This run uses the ASAP7 PDK with modified .lib files. The gates' delay, capacitance and power values were changed, so the results differ from those of the original ASAP7. The other PDK files (.lef, .gds, wire RC) are unchanged.

===== src/rtl/rca_seq_pkg.sv =====
// rtl/rca_seq_pkg.sv - shared state type, slice width and slice-count helper for the rca slice sequencer
package rca_seq_pkg;

  typedef enum logic [1:0] {
    IDLE = 2'd0,
    RUN  = 2'd1,
    DONE = 2'd2
  } state_e;

  localparam int SLICE_W = 4;

  function automatic int slice_count(input int width);
    return width / SLICE_W;
  endfunction

endpackage


===== src/rtl/rca_settle_timer.sv =====
// rtl/rca_settle_timer.sv - per-slice settle counter, pulses done on the last of SETTLE cycles
module rca_settle_timer #(
  parameter int SETTLE = 2
) (
  input  logic clk,
  input  logic rst,
  input  logic clear,
  input  logic en,
  output logic done
);

  localparam int CW = (SETTLE > 1) ? $clog2(SETTLE) : 1;
  localparam logic [CW-1:0] LAST = CW'(SETTLE - 1);

  logic [CW-1:0] cnt;

  assign done = en && (cnt == LAST);

  always_ff @(posedge clk) begin
    if (rst || clear || done) begin
      cnt <= '0;
    end else if (en) begin
      cnt <= cnt + 1'b1;
    end
  end

endmodule


===== src/rtl/rca_slice_sequencer.sv =====
// rtl/rca_slice_sequencer.sv - drives a shared 4-bit ripple adder slice-by-slice; RCA_SEQ_SUB_EN adds in_sub
module rca_slice_sequencer
  import rca_seq_pkg::*;
#(
  parameter int WIDTH  = 16,
  parameter int SETTLE = 2
) (
  input  logic             clk,
  input  logic             rst,
  input  logic             in_valid,
  output logic             in_ready,
  input  logic [WIDTH-1:0] in_a,
  input  logic [WIDTH-1:0] in_b,
  input  logic             in_cin,
`ifdef RCA_SEQ_SUB_EN
  input  logic             in_sub,
`endif
  output logic             out_valid,
  input  logic             out_ready,
  output logic [WIDTH-1:0] out_sum,
  output logic             out_cout,
  output logic             busy,
  output logic [3:0]       add_a,
  output logic [3:0]       add_b,
  output logic             add_cin,
  input  logic [3:0]       add_sum,
  input  logic             add_cout
);

  localparam int NSLICE = slice_count(WIDTH);
  localparam int IW = (NSLICE > 1) ? $clog2(NSLICE) : 1;
  localparam logic [IW-1:0] LAST_IDX = IW'(NSLICE - 1);

  state_e           state;
  logic [IW-1:0]    idx;
  logic [WIDTH-1:0] a_lat;
  logic [WIDTH-1:0] b_lat;
  logic [WIDTH-1:0] a_sh;
  logic [WIDTH-1:0] b_sh;
  logic [WIDTH-1:0] b_in;
  logic             cin_in;
  logic             carry_reg;
  logic             accept;
  logic             step_done;

  // Subtraction is A + ~B + 1, so it reuses the same slice datapath.
`ifdef RCA_SEQ_SUB_EN
  assign b_in   = in_sub ? ~in_b : in_b;
  assign cin_in = in_sub | in_cin;
`else
  assign b_in   = in_b;
  assign cin_in = in_cin;
`endif

  assign in_ready  = (state == IDLE);
  assign busy      = (state == RUN);
  assign out_valid = (state == DONE);
  assign out_cout  = out_valid & carry_reg;
  assign accept    = in_valid & in_ready;

  assign a_sh    = a_lat >> (SLICE_W * int'(idx));
  assign b_sh    = b_lat >> (SLICE_W * int'(idx));
  assign add_a   = busy ? a_sh[SLICE_W-1:0] : '0;
  assign add_b   = busy ? b_sh[SLICE_W-1:0] : '0;
  assign add_cin = busy & carry_reg;

  rca_settle_timer #(
    .SETTLE(SETTLE)
  ) u_timer (
    .clk  (clk),
    .rst  (rst),
    .clear(accept),
    .en   (busy),
    .done (step_done)
  );

  always_ff @(posedge clk) begin
    if (rst) begin
      state     <= IDLE;
      idx       <= '0;
      a_lat     <= '0;
      b_lat     <= '0;
      carry_reg <= 1'b0;
      out_sum   <= '0;
    end else begin
      case (state)
        IDLE: begin
          if (accept) begin
            a_lat     <= in_a;
            b_lat     <= b_in;
            carry_reg <= cin_in;
            idx       <= '0;
            out_sum   <= '0;
            state     <= RUN;
          end
        end
        RUN: begin
          if (step_done) begin
            out_sum[SLICE_W*int'(idx) +: SLICE_W] <= add_sum;
            carry_reg <= add_cout;
            if (idx == LAST_IDX) begin
              state <= DONE;
            end else begin
              idx <= idx + 1'b1;
            end
          end
        end
        DONE: begin
          if (out_ready) begin
            state <= IDLE;
          end
        end
        default: state <= IDLE;
      endcase
    end
  end

endmodule


===== config.mk =====
export PLATFORM = asap7
export DESIGN_NAME = rca_slice_sequencer
export DESIGN_NICKNAME = d
export VERILOG_FILES = /design/src/rtl/rca_seq_pkg.sv /design/src/rtl/rca_settle_timer.sv /design/src/rtl/rca_slice_sequencer.sv
export SDC_FILE = /design/constraint.sdc
export NUM_CORES = 1
export LEC_CHECK = 0
export BC_NLDM_LIB_FILES = /design/modified/asap7sc7p5t_AO_RVT_FF_nldm_211120.lib /design/modified/asap7sc7p5t_INVBUF_RVT_FF_nldm_220122.lib /design/modified/asap7sc7p5t_OA_RVT_FF_nldm_211120.lib /design/modified/asap7sc7p5t_SIMPLE_RVT_FF_nldm_211120.lib /design/modified/asap7sc7p5t_SEQ_RVT_FF_nldm_220123.lib
export BUFFER_PORTS_ARGS = -buffer_cell BUFx4_ASAP7_75t_R
export CORE_MARGIN = 2.5
export CORE_UTILIZATION = 35
export CORNER = BC
export DETAILED_ROUTE_END_ITERATION = 7
export RECOVER_POWER = 50
export SETUP_SLACK_MARGIN = 40.0
export SLEW_MARGIN = 20
export SYNTH_ARGS = -nofsm -noshare
export SYNTH_HDL_FRONTEND = slang
export SYNTH_SLANG_ARGS = --single-unit
export TNS_END_PERCENT = 5

===== constraint.sdc =====
# times in ps, capacitances in fF
create_clock -name clk -period 390 [get_ports clk]
set_input_delay 19.5 -clock clk [delete_from_list [all_inputs] [get_ports clk]]
set_output_delay 19.5 -clock clk [all_outputs]
set_load 10 [all_outputs]

===== asap7_excerpts/config.mk =====
# Excerpt of asap7/config.mk
# A value set with ?= is a default, which the design's own settings replace.
export DONT_USE_CELLS          = *x1p*_ASAP7* *xp*_ASAP7*
export DONT_USE_CELLS          += SDF* ICG*
export IO_PLACER_H             ?= M4
export IO_PLACER_V             ?= M5
export MIN_ROUTING_LAYER       ?= M2
export MIN_CLK_ROUTING_LAYER   ?= M4
export MAX_ROUTING_LAYER       ?= M7

===== asap7_excerpts/tech.lef =====
# Excerpt of asap7/lef/asap7_tech_1x_201209.lef
LAYER M1
  TYPE ROUTING ;
  DIRECTION VERTICAL ;
  PITCH 0.036 ;
  WIDTH 0.018 ;
END M1
LAYER M2
  TYPE ROUTING ;
  DIRECTION HORIZONTAL ;
  WIDTH 0.018 ;
  PITCH 0.045 0.036 ;
END M2
LAYER M3
  TYPE ROUTING ;
  DIRECTION VERTICAL ;
  PITCH 0.036 ;
  WIDTH 0.018 ;
END M3
LAYER M4
  TYPE ROUTING ;
  DIRECTION HORIZONTAL ;
  PITCH 0.048 ;
  WIDTH 0.024 ;
END M4
LAYER M5
  TYPE ROUTING ;
  DIRECTION VERTICAL ;
  PITCH 0.048 ;
  WIDTH 0.024 ;
END M5
LAYER M6
  TYPE ROUTING ;
  DIRECTION HORIZONTAL ;
  PITCH 0.064 ;
  WIDTH 0.032 ;
END M6
LAYER M7
  TYPE ROUTING ;
  DIRECTION VERTICAL ;
  PITCH 0.064 ;
  WIDTH 0.032 ;
  TYPE ROUTING ;
  DIRECTION VERTICAL ;
END M7
# Excerpt of asap7/lef/asap7sc7p5t_28_R_1x_220121a.lef
SITE asap7sc7p5t
  CLASS CORE ;
  SIZE 0.054 BY 0.270 ;
END asap7sc7p5t

===== asap7_excerpts/setRC.tcl =====
# Excerpt of asap7/setRC.tcl
# kohm/um and fF/um, for estimates until the routed wires are extracted.
set_layer_rc -layer M2 -resistance 4.62311E-02 -capacitance 1.84542E-01
set_layer_rc -layer M3 -resistance 3.63251E-02 -capacitance 1.53955E-01
set_layer_rc -layer M4 -resistance 2.03083E-02 -capacitance 1.89434E-01
set_layer_rc -layer M5 -resistance 1.93005E-02 -capacitance 1.71593E-01
set_layer_rc -layer M6 -resistance 1.18619E-02 -capacitance 1.76146E-01
set_layer_rc -layer M7 -resistance 1.25311E-02 -capacitance 1.47030E-01
set_wire_rc -signal -resistance 3.23151E-02 -capacitance 1.73323E-01
set_wire_rc -clock -resistance 5.13971E-02 -capacitance 1.44549E-01

===== asap7_excerpts/modified/cells.lib =====
/* modified .lib (not the original values) */
/* An excerpt, not the whole library; the values are the modified ones that the flow read. Cells:
   for some kinds of gate, the type with the most instances after synthesis of the first run. It
   also covers part of the worst setup path after synthesis of the first run. Some of that path's
   arcs have their delay table, with only the index points near the path's slews and loads. Of an
   arc's conditions, only those that set its delay on the path are kept. Further tables are
   examples, with their first few index points only. Units and nominal conditions, the same in each
   file, are given once. Everything else is left out. */
/* /design/modified/asap7sc7p5t_AO_RVT_FF_nldm_211120.lib (modified) */
library (asap7sc7p5t_AO_RVT_FF_nldm_211120) {
  delay_model : table_lookup;
  capacitive_load_unit (1,ff);
  leakage_power_unit : "1pW";
  time_unit : "1ps";
  voltage_unit : "1V";
  input_threshold_pct_fall : 50;
  input_threshold_pct_rise : 50;
  nom_voltage : 0.77;
  output_threshold_pct_fall : 50;
  output_threshold_pct_rise : 50;
  slew_lower_threshold_pct_fall : 10;
  slew_lower_threshold_pct_rise : 10;
  slew_upper_threshold_pct_fall : 90;
  slew_upper_threshold_pct_rise : 90;
  lu_table_template (delay_template_7x7_x1) {
    variable_1 : input_net_transition;
    variable_2 : total_output_net_capacitance;
  }
  cell (AO21x1_ASAP7_75t_R) {
    area : 0.08748;
    leakage_power () {
      value : 73.8136;
    }
    pin (Y) {
      direction : output;
      function : "(A1 * A2) + (B)";
      max_capacitance : 46.08;
      timing () {
        related_pin : "A1";
        timing_sense : positive_unate;
        timing_type : combinational;
        cell_rise (delay_template_7x7_x1) {
          index_1 ("5, 10");
          index_2 ("0.72, 1.44, 2.88");
          values ( \
            "11.6902, 13.8468, 17.7096", \
            "12.5226, 14.6827, 18.5404" \
          );
        }
      }
    }
    pin (A1) {
      direction : input;
      capacitance : 0.713009;
      rise_capacitance : 0.713009;
      fall_capacitance : 0.703337;
    }
    pin (A2) {
      direction : input;
      capacitance : 0.729299;
      rise_capacitance : 0.729299;
      fall_capacitance : 0.729101;
    }
    pin (B) {
      direction : input;
      capacitance : 0.729632;
      rise_capacitance : 0.720841;
      fall_capacitance : 0.729632;
    }
  }
}
/* /design/modified/asap7sc7p5t_INVBUF_RVT_FF_nldm_220122.lib (modified) */
library (asap7sc7p5t_INVBUF_RVT_FF_nldm_211120) {
  lu_table_template (delay_template_7x7_x1) {
    variable_1 : input_net_transition;
    variable_2 : total_output_net_capacitance;
  }
  cell (BUFx2_ASAP7_75t_R) {
    area : 0.0729;
    leakage_power () {
      value : 99.1556;
    }
    pin (Y) {
      direction : output;
      function : "A";
      max_capacitance : 92.16;
      timing () {
        related_pin : "A";
        timing_sense : positive_unate;
        timing_type : combinational;
        cell_rise (delay_template_7x7_x1) {
          index_1 ("5, 10, 20, 40");
          index_2 ("11.52, 23.04");
          values ( \
            "30.2477, 47.3332", \
            "31.9694, 49.0502", \
            "35.001, 52.0939", \
            "39.3369, 56.4372" \
          );
        }
      }
    }
    pin (A) {
      direction : input;
      capacitance : 0.623205;
      rise_capacitance : 0.623205;
      fall_capacitance : 0.622842;
    }
  }
  cell (BUFx4f_ASAP7_75t_R) {
    area : 0.11664;
    pin (Y) {
      direction : output;
      function : "A";
      max_capacitance : 184.32;
      timing () {
        related_pin : "A";
        timing_sense : positive_unate;
        timing_type : combinational;
        cell_rise (delay_template_7x7_x1) {
          index_1 ("10, 20");
          index_2 ("5.76, 11.52, 23.04");
          values ( \
            "18.1115, 22.7198, 31.4733", \
            "21.0728, 25.6608, 34.3833" \
          );
        }
      }
    }
    pin (A) {
      direction : input;
      capacitance : 1.17715;
      rise_capacitance : 1.17715;
      fall_capacitance : 1.17654;
    }
  }
  cell (INVx1_ASAP7_75t_R) {
    area : 0.04374;
    leakage_power () {
      value : 42.4011;
    }
    pin (Y) {
      direction : output;
      function : "!A";
      max_capacitance : 46.08;
      timing () {
        related_pin : "A";
        timing_sense : negative_unate;
        timing_type : combinational;
        cell_rise (delay_template_7x7_x1) {
          index_1 ("5, 10, 20");
          index_2 ("0.72, 1.44, 2.88");
          values ( \
            "4.47881, 6.18182, 9.51658", \
            "5.75337, 7.632, 10.9517", \
            "7.55712, 10.0525, 13.9846" \
          );
        }
      }
    }
    pin (A) {
      direction : input;
      capacitance : 0.546973;
      rise_capacitance : 0.546942;
      fall_capacitance : 0.546973;
    }
  }
}
/* /design/modified/asap7sc7p5t_OA_RVT_FF_nldm_211120.lib (modified) */
library (asap7sc7p5t_OA_RVT_FF_nldm_211120) {
  lu_table_template (delay_template_7x7_x1) {
    variable_1 : input_net_transition;
    variable_2 : total_output_net_capacitance;
  }
  power_lut_template (power_template_7x7_x1) {
    variable_1 : input_transition_time;
    variable_2 : total_output_net_capacitance;
  }
  cell (OA211x2_ASAP7_75t_R) {
    area : 0.11664;
    leakage_power () {
      value : 114.265;
    }
    pin (Y) {
      direction : output;
      function : "(A1 * B * C) + (A2 * B * C)";
      max_capacitance : 92.16;
      timing () {
        related_pin : "B";
        timing_sense : positive_unate;
        timing_type : combinational;
        when : "(A1 * A2 * C)";
        cell_fall (delay_template_7x7_x1) {
          index_1 ("5, 10, 20");
          index_2 ("1.44, 2.88, 5.76");
          values ( \
            "25.5709, 28.4498, 33.0229", \
            "27.1545, 30.0301, 34.6137", \
            "30.2822, 33.1619, 37.7473" \
          );
        }
      }
      internal_power () {
        related_pin : "C";
        when : "(!A1 * A2 * B)";
        rise_power (power_template_7x7_x1) {
          index_1 ("5, 10");
          index_2 ("1.44, 2.88");
          values ( \
            "0.386994, 0.39711", \
            "0.383405, 0.393179" \
          );
        }
      }
    }
    pin (A1) {
      direction : input;
      capacitance : 0.535754;
      rise_capacitance : 0.531273;
      fall_capacitance : 0.535754;
    }
    pin (A2) {
      direction : input;
      capacitance : 0.564715;
      rise_capacitance : 0.564366;
      fall_capacitance : 0.564715;
    }
    pin (B) {
      direction : input;
      capacitance : 0.432647;
      rise_capacitance : 0.432647;
      fall_capacitance : 0.425988;
    }
    pin (C) {
      direction : input;
      capacitance : 0.442788;
      rise_capacitance : 0.442788;
      fall_capacitance : 0.434751;
    }
  }
  cell (OA21x2_ASAP7_75t_R) {
    area : 0.10206;
    pin (Y) {
      direction : output;
      function : "(A1 * B) + (A2 * B)";
      max_capacitance : 92.16;
      timing () {
        related_pin : "A2";
        timing_sense : positive_unate;
        timing_type : combinational;
        cell_fall (delay_template_7x7_x1) {
          index_1 ("5, 10");
          index_2 ("5.76, 11.52");
          values ( \
            "23.4994, 30.7403", \
            "24.8418, 32.0861" \
          );
        }
      }
    }
    pin (A1) {
      direction : input;
      capacitance : 0.612173;
      rise_capacitance : 0.604019;
      fall_capacitance : 0.612173;
    }
    pin (A2) {
      direction : input;
      capacitance : 0.642005;
      rise_capacitance : 0.642005;
      fall_capacitance : 0.641937;
    }
    pin (B) {
      direction : input;
      capacitance : 0.629958;
      rise_capacitance : 0.629958;
      fall_capacitance : 0.622959;
    }
  }
}
/* /design/modified/asap7sc7p5t_SIMPLE_RVT_FF_nldm_211120.lib (modified) */
library (asap7sc7p5t_SIMPLE_RVT_FF_nldm_250407) {
  lu_table_template (delay_template_7x7) {
    variable_1 : input_net_transition;
    variable_2 : total_output_net_capacitance;
  }
  power_lut_template (power_template_7x7) {
    variable_1 : input_transition_time;
    variable_2 : total_output_net_capacitance;
  }
  cell (AND3x1_ASAP7_75t_R) {
    area : 0.08748;
    cell_leakage_power : 65.1271;
    leakage_power () {
      value : 65.1271;
    }
    pin (Y) {
      direction : output;
      function : "(A * B * C)";
      max_capacitance : 46.08;
      timing () {
        related_pin : "A";
        timing_sense : positive_unate;
        timing_type : combinational;
        cell_rise (delay_template_7x7) {
          index_1 ("5, 10");
          index_2 ("0.72, 1.44, 2.88");
          values ( \
            "12.8275, 14.9123, 18.4722", \
            "13.8502, 15.9234, 19.4778" \
          );
        }
      }
    }
    pin (A) {
      direction : input;
      capacitance : 0.685988;
      rise_capacitance : 0.685043;
      fall_capacitance : 0.685988;
    }
    pin (B) {
      direction : input;
      capacitance : 0.643069;
      rise_capacitance : 0.643069;
      fall_capacitance : 0.63134;
    }
    pin (C) {
      direction : input;
      capacitance : 0.677688;
      rise_capacitance : 0.677688;
      fall_capacitance : 0.665152;
    }
  }
  cell (NAND2x1_ASAP7_75t_R) {
    area : 0.08748;
    cell_leakage_power : 89.818;
    leakage_power () {
      value : 89.818;
    }
    pin (Y) {
      direction : output;
      function : "(!A) + (!B)";
      max_capacitance : 46.08;
      timing () {
        related_pin : "B";
        timing_sense : negative_unate;
        timing_type : combinational;
        cell_fall (delay_template_7x7) {
          index_1 ("20, 40, 80");
          index_2 ("0.72, 1.44");
          values ( \
            "4.81694, 6.37355", \
            "5.76886, 7.85786", \
            "6.71514, 9.41389" \
          );
        }
      }
      internal_power () {
        related_pin : "B";
        rise_power (power_template_7x7) {
          index_1 ("5, 10, 20");
          index_2 ("0.72, 1.44, 2.88");
          values ( \
            "0.282301, 0.308647, 0.332752", \
            "0.257475, 0.280333, 0.306919", \
            "0.248699, 0.262373, 0.280718" \
          );
        }
      }
    }
    pin (A) {
      direction : input;
      capacitance : 1.24083;
      rise_capacitance : 1.24083;
      fall_capacitance : 1.20211;
    }
    pin (B) {
      direction : input;
      capacitance : 1.24263;
      rise_capacitance : 1.24078;
      fall_capacitance : 1.24263;
    }
  }
  cell (NOR2x1_ASAP7_75t_R) {
    area : 0.08748;
    cell_leakage_power : 48.6253;
    leakage_power () {
      value : 48.6253;
    }
    pin (Y) {
      direction : output;
      function : "(!A * !B)";
      max_capacitance : 46.08;
      timing () {
        related_pin : "A";
        timing_sense : negative_unate;
        timing_type : combinational;
        cell_rise (delay_template_7x7) {
          index_1 ("5, 10");
          index_2 ("0.72, 1.44");
          values ( \
            "6.24663, 7.9858", \
            "7.36866, 9.16334" \
          );
        }
      }
    }
    pin (A) {
      direction : input;
      capacitance : 0.893341;
      rise_capacitance : 0.863255;
      fall_capacitance : 0.893341;
    }
    pin (B) {
      direction : input;
      capacitance : 0.905436;
      rise_capacitance : 0.905436;
      fall_capacitance : 0.903829;
    }
  }
  cell (OR2x2_ASAP7_75t_R) {
    area : 0.08748;
    cell_leakage_power : 103.595;
    leakage_power () {
      value : 103.595;
    }
    pin (Y) {
      direction : output;
      function : "(A) + (B)";
      max_capacitance : 92.16;
      timing () {
        related_pin : "A";
        timing_sense : positive_unate;
        timing_type : combinational;
        cell_rise (delay_template_7x7) {
          index_1 ("5, 10");
          index_2 ("1.44, 2.88, 5.76");
          values ( \
            "16.7119, 19.4676, 24.3256", \
            "18.5379, 21.2865, 26.1535" \
          );
        }
      }
    }
    pin (A) {
      direction : input;
      capacitance : 0.665978;
      rise_capacitance : 0.651353;
      fall_capacitance : 0.665978;
    }
    pin (B) {
      direction : input;
      capacitance : 0.663569;
      rise_capacitance : 0.663569;
      fall_capacitance : 0.662906;
    }
  }
}
/* /design/modified/asap7sc7p5t_SEQ_RVT_FF_nldm_220123.lib (modified) */
library (asap7sc7p5t_SEQ_RVT_FF_nldm_220123) {
  lu_table_template (delay_template_7x7) {
    variable_1 : input_net_transition;
    variable_2 : total_output_net_capacitance;
  }
  power_lut_template (passive_power_template_7x1) {
    variable_1 : input_transition_time;
  }
  cell (DFFHQNx1_ASAP7_75t_R) {
    area : 0.2916;
    leakage_power () {
      value : 150.698;
    }
    pin (QN) {
      direction : output;
      function : "IQN";
      max_capacitance : 46.08;
      timing () {
        related_pin : "CLK";
        timing_sense : non_unate;
        timing_type : rising_edge;
        cell_rise (delay_template_7x7) {
          index_1 ("5, 10");
          index_2 ("0.72, 1.44");
          values ( \
            "22.2782, 24.4769", \
            "23.3163, 25.4887" \
          );
        }
      }
    }
    pin (CLK) {
      direction : input;
      capacitance : 0.454149;
      rise_capacitance : 0.450181;
      fall_capacitance : 0.454149;
      internal_power () {
        when : "(!D * !QN)";
        fall_power (passive_power_template_7x1) {
          index_1 ("5, 10, 20");
          values ( \
            "1.00002, 0.991943, 0.984759" \
          );
        }
      }
    }
    pin (D) {
      direction : input;
      capacitance : 0.540574;
      rise_capacitance : 0.540574;
      fall_capacitance : 0.538753;
    }
    ff (IQN,IQNN) {
      clocked_on : "CLK";
      next_state : "!D";
    }
  }
}

Results with the modified .lib:
### After elaboration in Yosys (flattened, before gate mapping)

Index checks and enable logic that the tools add are counted.

* add/sub/neg operators: 3
* multipliers: 0
* div/mod/pow operators: 0
* $lt $le $gt $ge: 0
* eq/ne operators: 8
* shift-type cells: 4
* muxes and demuxes: 18
* bitwise logic cells: 3
* reduce and logical (&&, ||, !) cells: 9

Operators with widths (number)
* $neg 4->33: 1
* $shift 4x33->16 const A: 1
* $shiftx 4x33->16: 1
* $mux 16: 2
* $pmux 16 s2: 1
* $shr 16x4->4: 2
* $bwmux 16: 1
* $mux 2: 7
* $mux 4: 2
* $ne 2x1->1 const B: 4
* $reduce_and 4->1: 2
* $pmux 2 s3: 1
* $eq 2x2->1 const B: 2
* $pmux 2 s2: 1
* $and 1x1->1: 3
* $reduce_and 3->1: 1
* $add 2x1->2 const B: 1
* $eq 2x1->1 const B: 1
* $logic_not 2->1: 1
* $logic_or 1x1->1: 2
* $mux 1: 2
* $ne 2x2->1 const B: 1
* $pmux 1 s2: 1
* $reduce_and 2->1: 1
* 3 further kinds: 3

* register bits: 54
* latch bits: 0
* bits in writable memories: 0
* bits in read-only memories: 0
* input port bits: 42
* output and inout port bits: 29
* logic and storage cells: 52
* memories kept: 0

### Longest topological paths before layout

Gate-level depths: netlist of the first run.

* depth in word-level cells: 5
* gate-level depth with buffers: 7
* mapped depth without buffers: 5

### Cells and area by module

Synthesis of the first run repeated with hierarchy kept, for this count alone.

* cell total of the unflattened synthesis: 301
* area total of the unflattened synthesis: 38.914 um^2

By module, submodules not included
* rca_slice_sequencer: instances 1, cells each 296, area each 38.025 um^2, seq. area each 15.455 um^2
* rca_settle_timer: instances 1, cells each 5, area each 0.889 um^2, seq. area each 0.292 um^2

### Least setup slack after synthesis of the first run

OpenSTA, ideal clock, no wires.

* kind: reg2out
* from: register idx[1]
* to: output add_b[0]
* arrival time: 136.8 ps
* data required time: 370.5 ps
* slack: 233.7 ps
* stages on the path, launching flop included: 6
* buffers on the path: 2
* path through: DFFHQNx1 > BUFx4f > BUFx2 > NAND2x1 > OA211x2 > OA21x2

* word-level cells in the longest chain between the ends: 2

RTL lines
* from (decl): RTL line rca_slice_sequencer.sv:35 `logic [IW-1:0] idx;`
* from (signal assigned): RTL line rca_slice_sequencer.sv:104 `idx <= idx + 1'b1;`
* $shr 16x4->4: RTL line rca_slice_sequencer.sv:62 `assign b_sh = b_lat >> (SLICE_W * int'(idx));`
* $mux 4: RTL line rca_slice_sequencer.sv:64 `assign add_b = busy ? b_sh[SLICE_W-1:0] : '0;`
* to (decl): RTL line rca_slice_sequencer.sv:24 `output logic [3:0] add_b,`

Every way passes these cells.

### Worst setup path in the final report of the first run

* from: register idx[1]
* to: output add_a[1]

* word-level cells in the longest chain between the ends: 2

RTL lines
* $shr 16x4->4: RTL line rca_slice_sequencer.sv:61 `assign a_sh = a_lat >> (SLICE_W * int'(idx));`
* $mux 4: RTL line rca_slice_sequencer.sv:63 `assign add_a = busy ? a_sh[SLICE_W-1:0] : '0;`
* to (decl): RTL line rca_slice_sequencer.sv:23 `output logic [3:0] add_a,`

Every way passes these cells.

### Use of the excerpt's cells after synthesis of the first run

Instances and area
* DFFHQNx1: number 54, area of all instances 15.746 um^2
* OA211x2: number 52, area of all instances 6.065 um^2
* NAND2x1: number 45, area of all instances 3.937 um^2
* INVx1: number 42, area of all instances 1.837 um^2
* AO21x1: number 17, area of all instances 1.487 um^2
* BUFx2: number 14, area of all instances 1.021 um^2
* OA21x2: number 13, area of all instances 1.327 um^2
* OR2x2: number 8, area of all instances 0.700 um^2
* AND3x1: number 7, area of all instances 0.612 um^2
* NOR2x1: number 6, area of all instances 0.525 um^2
* BUFx4f: number 2, area of all instances 0.233 um^2
* types not in the excerpt (19): number 50, area of all instances 6.094 um^2
* total: number 310, area of all instances 39.585 um^2

### Slew, load and delay along the worst setup path after synthesis of the first run

OpenSTA, ideal clock, no wires.

* kind: reg2out
* clock arrival at the launching flip-flop: 0.0 ps

Arc by arc
* DFFHQNx1: pins CLK -> QN, edge in and out rise -> rise, input slew 0.0 ps, fanout 1, load capacitance 1.18 fF, cell delay 22.7 ps
* BUFx4f: pins A -> Y, edge in and out rise -> rise, input slew 10.3 ps, fanout 9, load capacitance 7.36 fF, cell delay 19.5 ps
* BUFx2: pins A -> Y, edge in and out rise -> rise, input slew 15.8 ps, fanout 10, load capacitance 12.41 fF, cell delay 35.1 ps
* NAND2x1: pins B -> Y, edge in and out rise -> fall, input slew 44.3 ps, fanout 1, load capacitance 0.43 fF, cell delay 5.0 ps
* OA211x2: pins B -> Y, edge in and out fall -> fall, input slew 7.2 ps, fanout 1, load capacitance 0.64 fF, cell delay 24.7 ps
* OA21x2: pins A2 -> Y, edge in and out fall -> fall, input slew 9.2 ps, fanout 1, load capacitance 10.00 fF, cell delay 30.0 ps

* arrival time: 136.8 ps
* data required time: 370.5 ps
* slack: 233.7 ps

Results with the modified .lib:
==> metrics.txt, run 1 <==
DR vias 2916; vertical die dimension 15.63 µm; count of antenna diodes in the layout 0; Endpoint, Worst Hold a_lat[0]; detailed-route wire length 909 µm; worst reg-to-reg setup slack 153 ps; post-CTS clock slew at the launch and capture registers of the worst setup and hold paths ~35 ps; upper clock frequency limit 3.968 GHz; Crit Path Max Fanout 36; CP peak stage delay 75 ps; Leakage 0.03227 µW; most area-hungry cell type in the Yosys netlist DFFHQNx1; final sum of negative setup slack 0 ps; CP Cell Sequence OA211x2 > OA21x2 > BUFx4; CTS buffer count 5; share of final-layout standard cells stronger than drive strength 1 0.4911; post-route DRC violation count 0; Seq/Total Area, Yosys 0.3978; commonest register cell after synthesis DFFHQNx1; WHS Path Cells 2; cell count after synthesis 310; IO Count 71; required time reported for the critical path endpoint 371 ps; startpoint of the lowest-slack hold path in_a[0]; Synth Area per Inst 0.1277 µm²; post-CTS repair timing setup buffer count 0; clock skew after layout 4.235 ps; number of fill cells 587; crit path kind register to output port; largest registers a_lat (16), b_lat (16), out_sum (16); horizontal die dimension 15.63 µm; area of the mapped netlist 39.59 µm²; Worst-Margin Slew 200.5 ps; post-route minimum period 252.0 ps; post-DR vias/cell 6.191; initial standard-cell utilization of the core 0.3645; TritonCTS clock tree done; maximum buffer depth of the clock tree 2; Pwr Density 10770 nW/µm²; die outline area 244.4 µm²; main area contributors after synthesis DFFHQNx1 40%, OA211x2 15%, NAND2x1 9.9%; total power of the final layout roughly 530 µW; worst vdd rail ir drop around 3 mV; min-delay worst type input pin to register; type of element launching the critical path register; Post-synth top cells 54 x DFFHQNx1, 52 x OA211x2, 45 x NAND2x1; share of flip-flops with an asynchronous set or reset 0; count of nets after finishing 437; GRT Overall Usage 0.04405; Routed wire per std cell between 1.5 and 2 µm; post-synthesis to final-layout area growth 23.39%; Data arrival, critical path between 200 and 250 ps; Mapped Nets 352; most common cell in the synthesized netlist DFFHQNx1; final setup violation count 0; r2r endpoint a_lat[15]; setup repair after global routing missed its margin no; synthesis warning total 1; number of cells on the worst reg-to-reg path 3; buffers plus inverters on the worst setup path 1; Worst Setup SP idx[1]; portion of the clock cycle consumed by the worst path in the final layout 0.6462; proportion of netlist area held by the largest area contributor 0.3978; total iterations of the first detailed-routing run 4; root buf cell BUFx2; count of distinct cell types in the synthesized netlist 30; worst relative slew slack 0.3735; number of cell rows 38; delay-heaviest family, CP flip-flops; maximum number of pins on one net before global-route repair 50; post-DP HPWL roughly 680 µm; GPL Wtd Cong around 0.53; overall overflow remaining after global route 0; number of max-slew violations in the final report 0; initial drt markers 86; placeable core region 108.6 µm²; final hold violation count 0; number of nets with antenna violations after routing 0; total of max-cap violations 0; clock sinks 54; FF+latch count, synth 54; wire length of the first global-routing pass 1.393 mm; outcome finished clean; category of the worst setup path capture point output port; CTS HTree Levels 2; FF-to-FF Start state[1]; via count of the first global-routing pass about 2700; input/output buffers 70; standard cell with the maximum stage delay on the critical path DFFHQNx1; Worst-Skew Late Latency 47 ps
## worst max path at each step
stage	slack [ps]	depth (start not counted)	endpoint
after floorplan	234	5	add_b[0]
after global placement	196	4	out_sum[9]
after detailed placement	193	4	out_sum[13]
after CTS	141	3	add_a[3]
after global routing	128	3	add_a[3]
final	138	3	add_a[1]
## layout by cell type (no fill, tap or decap), drive strengths merged
cell type | netlist | layout
BUF | 26 | 110
DFFHQN | 54 | 54
OA211 | 52 | 52
NAND2 | 47 | 47
INV | 45 | 46
AO21 | 19 | 19
OA21 | 13 | 13
OR2 | 10 | 10
OAI22 | 8 | 8
AND3 | 7 | 7
NOR2 | 6 | 6
AND4 | 5 | 5
OR5 | 4 | 4
AO32 | 4 | 4
AND2 | 3 | 3
OR3 | 3 | 3
AO221 | 1 | 1
AOI221 | 1 | 1
AOI21 | 1 | 1
AOI211 | 1 | 1
## per-stage QoR
step	setup WS, ps	util	area [µm²]	std cells	hold WS, ps
global route	127.8	0.4498	48.84	471	0.08323
finish	138.0	0.4498	48.84	471	2.899
floorplan	233.7	-	39.58	310	31.99
global placement	195.6	0.4282	46.50	430	34.75
detailed placement	193.3	0.4282	46.50	430	35.13
CTS	141.0	0.4365	47.40	441	0.03783
## repair_timing
| item | CTS | global route |
|---|---|---|
| hold endpoints to repair | 4 | 30 |
| resized for setup | 0 | 0 |
| setup endpoints to repair | 0 | 0 |
| hold buffers | 4 | 30 |
## cells by family (layout without fill, tap and decap cells)
logic type             count (synthesis)  in the layout  synth area share
AO/OA/AOI/OAI                        100            100            0.2869
buffers and inverters                 71            156            0.1138
flip-flops                            54             54            0.3978
AND/OR/NAND/NOR                       85             85            0.2015
## final cells by class
cell class | instances | area, µm² | area share
multi-input combinational | 185 | 19.06 | 0.3902
sequential | 54 | 15.75 | 0.3224
timing repair buffer | 104 | 9.156 | 0.1875
tap | 76 | 2.216 | 0.04537
inverter | 45 | 2.056 | 0.04209
clock buffer | 6 | 0.5395 | 0.01104
clock inverter | 1 | 0.07290 | 0.001493
## power breakdown
group          switching (µW)  internal, µW  leakage, µW
Sequential               10.1           304      0.00876
Combinational            48.2          69.2       0.0230
Clock                    60.0          34.6     0.000485
Total                     118           408       0.0323
## per-layer routing
metal | vias to the layer above | global-route usage | routed length (µm)
M3 | 132 | 0.07764 | 396
M1 | 1232 | - | -
M4 | 38 | 0.03084 | 106
M2 | 1514 | 0.09135 | 360
M5 | 0 | 0.01772 | 47
M7 | - | 0 | 0
M6 | 0 | 0 | 0
Power figures use the tool's default switching activity.
==> run 2: changes to the inputs <==
==> constraint.sdc (replaced) <==
# times in ps, capacitances in fF
create_clock -name clk -period 220 [get_ports clk]
set_input_delay 11 -clock clk [delete_from_list [all_inputs] [get_ports clk]]
set_output_delay 11 -clock clk [all_outputs]
set_load 10 [all_outputs]
Results with the modified .lib:
==> metrics.txt, run 2 (synthesis gave the netlist of run 1 again) <==
most common cell after layout, fill and taps aside BUFx2; GRT Overall Usage 0.04755 (+0.003504); CTS buffer count 5 (unchanged); DR vias 3143 (+7.8%); upper clock frequency limit 5.126 GHz; required time reported for the critical path endpoint 209 ps (-162 ps); Min Hold Slack 2.978 ps (+0.07877 ps); vertical die dimension 15.63 µm (unchanged); IO Count 71 (unchanged); number of fill cells 583 (-0.68%); initial drt markers 96 (+12%); combined area of the multi-input logic cells 19.07 µm² (about the same); maximum number of pins on one net before global-route repair 50 (unchanged); Endpoint, Worst Hold b_lat[4]; Worst-Skew Late Latency 50 ps (+3 ps); placeable core region 108.6 µm² (unchanged); TritonCTS clock tree done; Worst-Margin Slew 134.7 ps (-65.75 ps); Leakage 0.03582 µW (+11%); input/output buffers 70 (unchanged); number of cell rows 38 (unchanged); total iterations of the first detailed-routing run 3 (-1); horizontal die dimension 15.63 µm (unchanged); final hold violation count 0 (unchanged); total of max-cap violations 0 (unchanged); routed length on M3 421 µm (+6.3%); number of cells on the worst reg-to-reg path 4 (+1); Data arrival, critical path 184 ps (-48 ps); Routed wire per std cell 2.025 µm (+4.9%); post-synthesis to final-layout area growth 28.25%; post-route DRC violation count 0 (unchanged); clock skew after layout 6.193 ps (+1.958 ps); number of max-slew violations in the final report 0 (unchanged); root buf cell BUFx2; post-route minimum period 195.1 ps; startpoint of the lowest-slack hold path in_b[4]; Crit Path Max Fanout 7 (-81%); category of the worst setup path capture point output port; r2r endpoint a_lat[2]; via count of the first global-routing pass 2934 (+9.1%); GPL Wtd Cong 0.5328 (+0.32%); portion of the clock cycle consumed by the worst path in the final layout 0.8867; final setup violation count 0 (unchanged); post-DR vias/cell 6.441 (+4.0%); count of nets after finishing 453 (+3.7%); post-DP HPWL 716 µm (+5.5%); min-delay worst type input pin to register; crit path kind register to output port; final sum of negative setup slack 0 ps (unchanged); post-CTS clock slew at the launch and capture registers of the worst setup and hold paths 42 ps (+6 ps); wire length of the first global-routing pass 1.522 mm (+9.3%); worst relative slew slack 0.5790 (+0.2055); share of final-layout standard cells stronger than drive strength 1 0.5170 (+0.02585); CTS HTree Levels 2 (unchanged); WHS Path Cells 3 (+1); clock sinks 54 (unchanged); maximum buffer depth of the clock tree 2 (unchanged); worst vdd rail ir drop 4.546 mV (+51%); die outline area 244.4 µm² (unchanged); uppermost layer routed M5; worst reg-to-reg setup slack 26 ps (-127 ps); outcome finished clean; count of antenna diodes in the layout 0 (unchanged); setup repair after global routing missed its margin yes; detailed-route wire length 988 µm (+8.7%); leading cell types in the layout, fill and taps excluded 62 x BUFx2, 52 x OA211x2, 52 x DFFHQNx1; initial standard-cell utilization of the core 0.3645 (unchanged); type of element launching the critical path register; M2 routed wirelength after detailed routing 409 µm (+14%); FF-to-FF Start state[0]; number of nets with antenna violations after routing 0 (unchanged); Pwr Density 18520 nW/µm² (+72%); sequential standard cell area 15.78 µm² (+0.19%); overall overflow remaining after global route 0 (unchanged); routed length on M4 111 µm (+4.7%); largest registers a_lat (16), b_lat (16), out_sum (16)
run 2: changes by cell type in the layout (fill, tap and decap cells not counted), moves of 2 or more:
cell,change
BUFx4f,+4
BUFx6f,+7
INVx4,+2
DFFHQNx1,-2
BUFx2,+7
DFFHQNx2,+2
BUFx3,+6
BUFx4,-9
run 2: cell type report:
cell class              instances  share of cell area
clock buffers                   5            0.007180
clock inverters                 3            0.004882
inverters                      45             0.04078
multi-input cells             185              0.3756
flip-flops and latches         54              0.3107
well taps                      76             0.04365
repair buffers                120              0.2171
run 2: timing repair:
| action | 4_1_cts | 5_1_grt |
|---|---|---|
| setup endpoints to repair | 12 | 37 |
| endpoints found under the hold margin | 45 | 1 |
| gates cloned | 3 | 0 |
| gates resized for setup | 27 | 1 |
| pin swaps | 1 | 1 |
| hold buffers | 37 | 1 |
| setup buffers | 2 | 3 |
run 2: layer usage:
layer | global-route usage | vias up
M7 | 0 | -
M6 | 0 | 0
M5 | 0.01496 | 0
M4 | 0.02493 | 37
M3 | 0.08467 | 175
M2 | 0.1087 | 1666
M1 | - | 1265
run 2: critical path: stages, from the launching register on:
cell and delay (ps):
DFFHQNx1 44, BUFx6f 24, NAND2x1 5, OA211x2 25, OA21x2 18, BUFx6f 18
run 2: metrics by stage:
stage                     cell area [µm²]  cells    util  total power, µW  setup slack (ps)
final                               50.77    488  0.4675            940.3             24.92
after global routing                50.77    488  0.4675            964.7             17.47
after CTS                           51.22    484  0.4717            944.5             28.46
after detailed placement            46.85    434  0.4314            772.3             50.60
after global placement              46.85    434  0.4314            772.2             51.03
after floorplan                     39.58    310       -            734.4             72.17
run 2: how the worst max path moves through the flow:
stage	startpoint	endpoint	slack, ps	cells past startpoint
detailed placement	idx[0]	add_b[1]	51	4
global placement	state[1]	b_lat[0]	51	3
floorplan	idx[1]	add_b[0]	72	5
global route	idx[1]	add_b[2]	17	5
CTS	idx[1]	add_b[2]	28	5
finish	idx[1]	add_b[2]	25	5
run 2: report_power, final:
group / leakage, µW / total [µW] / internal (µW) / switching [µW]
clock network: 0.000481 / 167 / 50.5 / 117
registers: 0.00884 / 555 / 540 / 15.5
logic: 0.0265 / 217 / 126 / 91.4
total: 0.0358 / 940 / 717 / 224
==> run 3: changes to the inputs <==
--- a/config.mk
+++ b/config.mk
@@ -8,9 +8,10 @@
 export BC_NLDM_LIB_FILES = /design/modified/asap7sc7p5t_AO_RVT_FF_nldm_211120.lib /design/modified/asap7sc7p5t_INVBUF_RVT_FF_nldm_220122.lib /design/modified/asap7sc7p5t_OA_RVT_FF_nldm_211120.lib /design/modified/asap7sc7p5t_SIMPLE_RVT_FF_nldm_211120.lib /design/modified/asap7sc7p5t_SEQ_RVT_FF_nldm_220123.lib
 export BUFFER_PORTS_ARGS = -buffer_cell BUFx4_ASAP7_75t_R
 export CORE_MARGIN = 2.5
-export CORE_UTILIZATION = 35
+export CORE_UTILIZATION = 59
 export CORNER = BC
 export DETAILED_ROUTE_END_ITERATION = 7
+export PLACE_DENSITY = 0.89
 export RECOVER_POWER = 50
 export SETUP_SLACK_MARGIN = 40.0
 export SLEW_MARGIN = 20
==> constraint.sdc (replaced) <==
# times in ps, capacitances in fF
create_clock -name clk -period 245 [get_ports clk]
set_input_delay 12.25 -clock clk [delete_from_list [all_inputs] [get_ports clk]]
set_output_delay 12.25 -clock clk [all_outputs]
set_load 10 [all_outputs]
Results with the modified .lib:
==> metrics.txt, run 3 (synthesis gave the netlist of run 1 again) <==
outcome finished clean; count of antenna diodes in the layout 0 (unchanged); CTS HTree Levels 2 (unchanged); Worst-Margin Slew 196.4 ps (+61.65 ps); cell internal pwr 651.6 µW (-9.1%); total iterations of the first detailed-routing run 4 (+1); required time reported for the critical path endpoint 284 ps (+75 ps); sequential cell fraction of total power 0.594 (+0.003); GPL Wtd Cong 0.5281 (-0.88%); final hold violation count 0 (unchanged); root buf cell BUFx2; post-route minimum period 220.7 ps; Switching Fraction 0.2246 (-0.01334); clock skew after layout 4.297 ps (-1.896 ps); count of nets after finishing 446 (-1.5%); combinational power share 0.228 (-0.003); final sum of negative setup slack 0 ps (unchanged); input/output buffers 70 (unchanged); wire length of the first global-routing pass 1.423 mm (-6.5%); post-synthesis to final-layout area growth 24.01%; Worst-Skew Late Latency 47 ps (-3 ps); worst vdd rail ir drop 4.508 mV (-0.85%); worst relative slew slack 0.3863 (-0.1926); leading cell types in the layout, fill and taps excluded 61 x BUFx2, 54 x BUFx4, 52 x OA211x2; category of the worst setup path capture point register; routed length on M4 128 µm (+15%); switching power summed over all nets 188.8 µW (-16%); horizontal die dimension 13.19 µm (-16%); endpoint of the most critical setup path b_lat[2]; post-CTS clock slew at the launch and capture registers of the worst setup and hold paths 36 ps (-5 ps); FF-to-FF Start state[0]; routed length on M3 404 µm (-4.0%); CTS buffer count 5 (unchanged); clock sinks 54 (unchanged); r2r endpoint b_lat[2]; placeable core region 63.42 µm² (-42%); post-DP HPWL 643.3 µm (-10%); share of final-layout standard cells stronger than drive strength 1 0.5074 (-0.009565); number of nets with antenna violations after routing 0 (unchanged); largest registers a_lat (16), b_lat (16), out_sum (16); post-DR vias/cell 6.777 (+5.2%); IO Count 71 (unchanged); overall overflow remaining after global route 0 (unchanged); number of cells on the worst reg-to-reg path 4 (unchanged); detailed-route wire length 894 µm (-9.5%); Pwr Density 17120 nW/µm² (-7.6%); post-route DRC violation count 0 (unchanged); M2 routed wirelength after detailed routing 329 µm (-20%); most common cell after layout, fill and taps aside BUFx2; setup repair after global routing missed its margin yes; Data arrival, critical path 260 ps (+76 ps); final setup violation count 0 (unchanged); maximum buffer depth of the clock tree 2 (unchanged); TritonCTS clock tree done; number of cell rows 29 (-24%); number of max-slew violations in the final report 0 (unchanged); total of max-cap violations 0 (unchanged); upper clock frequency limit 4.531 GHz; maximum number of pins on one net before global-route repair 50 (unchanged); Crit Path Max Fanout 49 (+42); worst reg-to-reg setup slack 24 ps (-2 ps); type of element launching the critical path register; die outline area 174.0 µm² (-29%); initial drt markers 103 (+7.3%); crit path kind register to register; initial standard-cell utilization of the core 0.6241 (+0.2596); via count of the first global-routing pass 2834 (-3.4%); DR vias 3131 (-0.38%); clock power share 0.178 (about the same); Routed wire per std cell 1.935 µm (-4.4%); min-delay worst type input pin to register; GRT Overall Usage 0.06075 (+0.01320); Worst Setup SP state[0]; total power of the final layout 840.5 µW (-11%); vertical die dimension 13.19 µm (-16%); Leakage 0.03324 µW (-7.2%); portion of the clock cycle consumed by the worst path in the final layout 0.9008
[run 3: changes by cell type in the layout (fill, tap and decap cells not counted), moves of 2 or more]
cell    delta
INVx4      -2
BUFx4f     -4
BUFx4      +9
BUFx3      -4
BUFx6f     -6
[run 3: power by group through the flow]
stage	clock network [µW]	registers, µW	logic [µW]
2_1_floorplan	0	512	147
3_3_place_gp	0	517	173
3_5_place_dp	0	517	175
4_1_cts	149	501	190
5_1_grt	159	501	198
6_report	149	499	192
[run 3: how the worst min path moves through the flow]
stage | startpoint | endpoint | slack [ps] | cells after the start
2_1_floorplan | add_sum[2] | out_sum[10] | 25 | 2
4_1_cts | in_a[5] | a_lat[5] | 7 | 3
6_report | in_a[5] | a_lat[5] | 7 | 3
5_1_grt | in_a[5] | a_lat[5] | 5 | 3
3_3_place_gp | out_sum[10] | out_sum[10] | 36 | 2
3_5_place_dp | out_sum[9] | out_sum[9] | 35 | 2
[run 3: timing repair]
item,in CTS,in global routing
setup buffers,1,2
hold buffers,37,0
endpoints found under the setup margin,8,8
endpoints found under the hold margin,45,0
gates resized for setup,4,1
[run 3: through the flow]
stage	instance area, µm²	setup slack [ps]	hold slack, ps	cells	util
2_1_floorplan	39.58	95.92	24.74	310	-
4_1_cts	49.81	47.39	7.049	460	0.7853
3_3_place_gp	46.29	67.32	35.50	415	0.7299
3_5_place_dp	46.29	65.31	35.22	415	0.7299
6_report	49.09	24.30	6.780	462	0.7740
5_1_grt	49.09	22.65	4.848	462	0.7740
[run 3: cell type report]
class,count,area [µm²]
clock buffers,6,0.5395
clock inverters,1,0.07290
fillers,309,14.33
inverters,45,2.070
multi-input cells,185,19.01
flip-flops and latches,54,15.79
well taps,58,1.691
repair buffers,113,9.914
[run 3: critical path, cell delays in order (launching register included)]
cell	delay, ps
DFFHQNx1	38
BUFx2	22
AND2x4	18
NAND2x1	74
OA211x2	40
[run 3: routing by layer]
layer / up-vias / part of all wire / GRT usage
M7: - / 0 / 0
M6: 0 / 0 / 0
M5: 0 / 0.035 / 0.01666
M4: 41 / 0.14 / 0.03832
M3: 206 / 0.45 / 0.1118
M2: 1634 / 0.37 / 0.1305
M1: 1250 / - / -
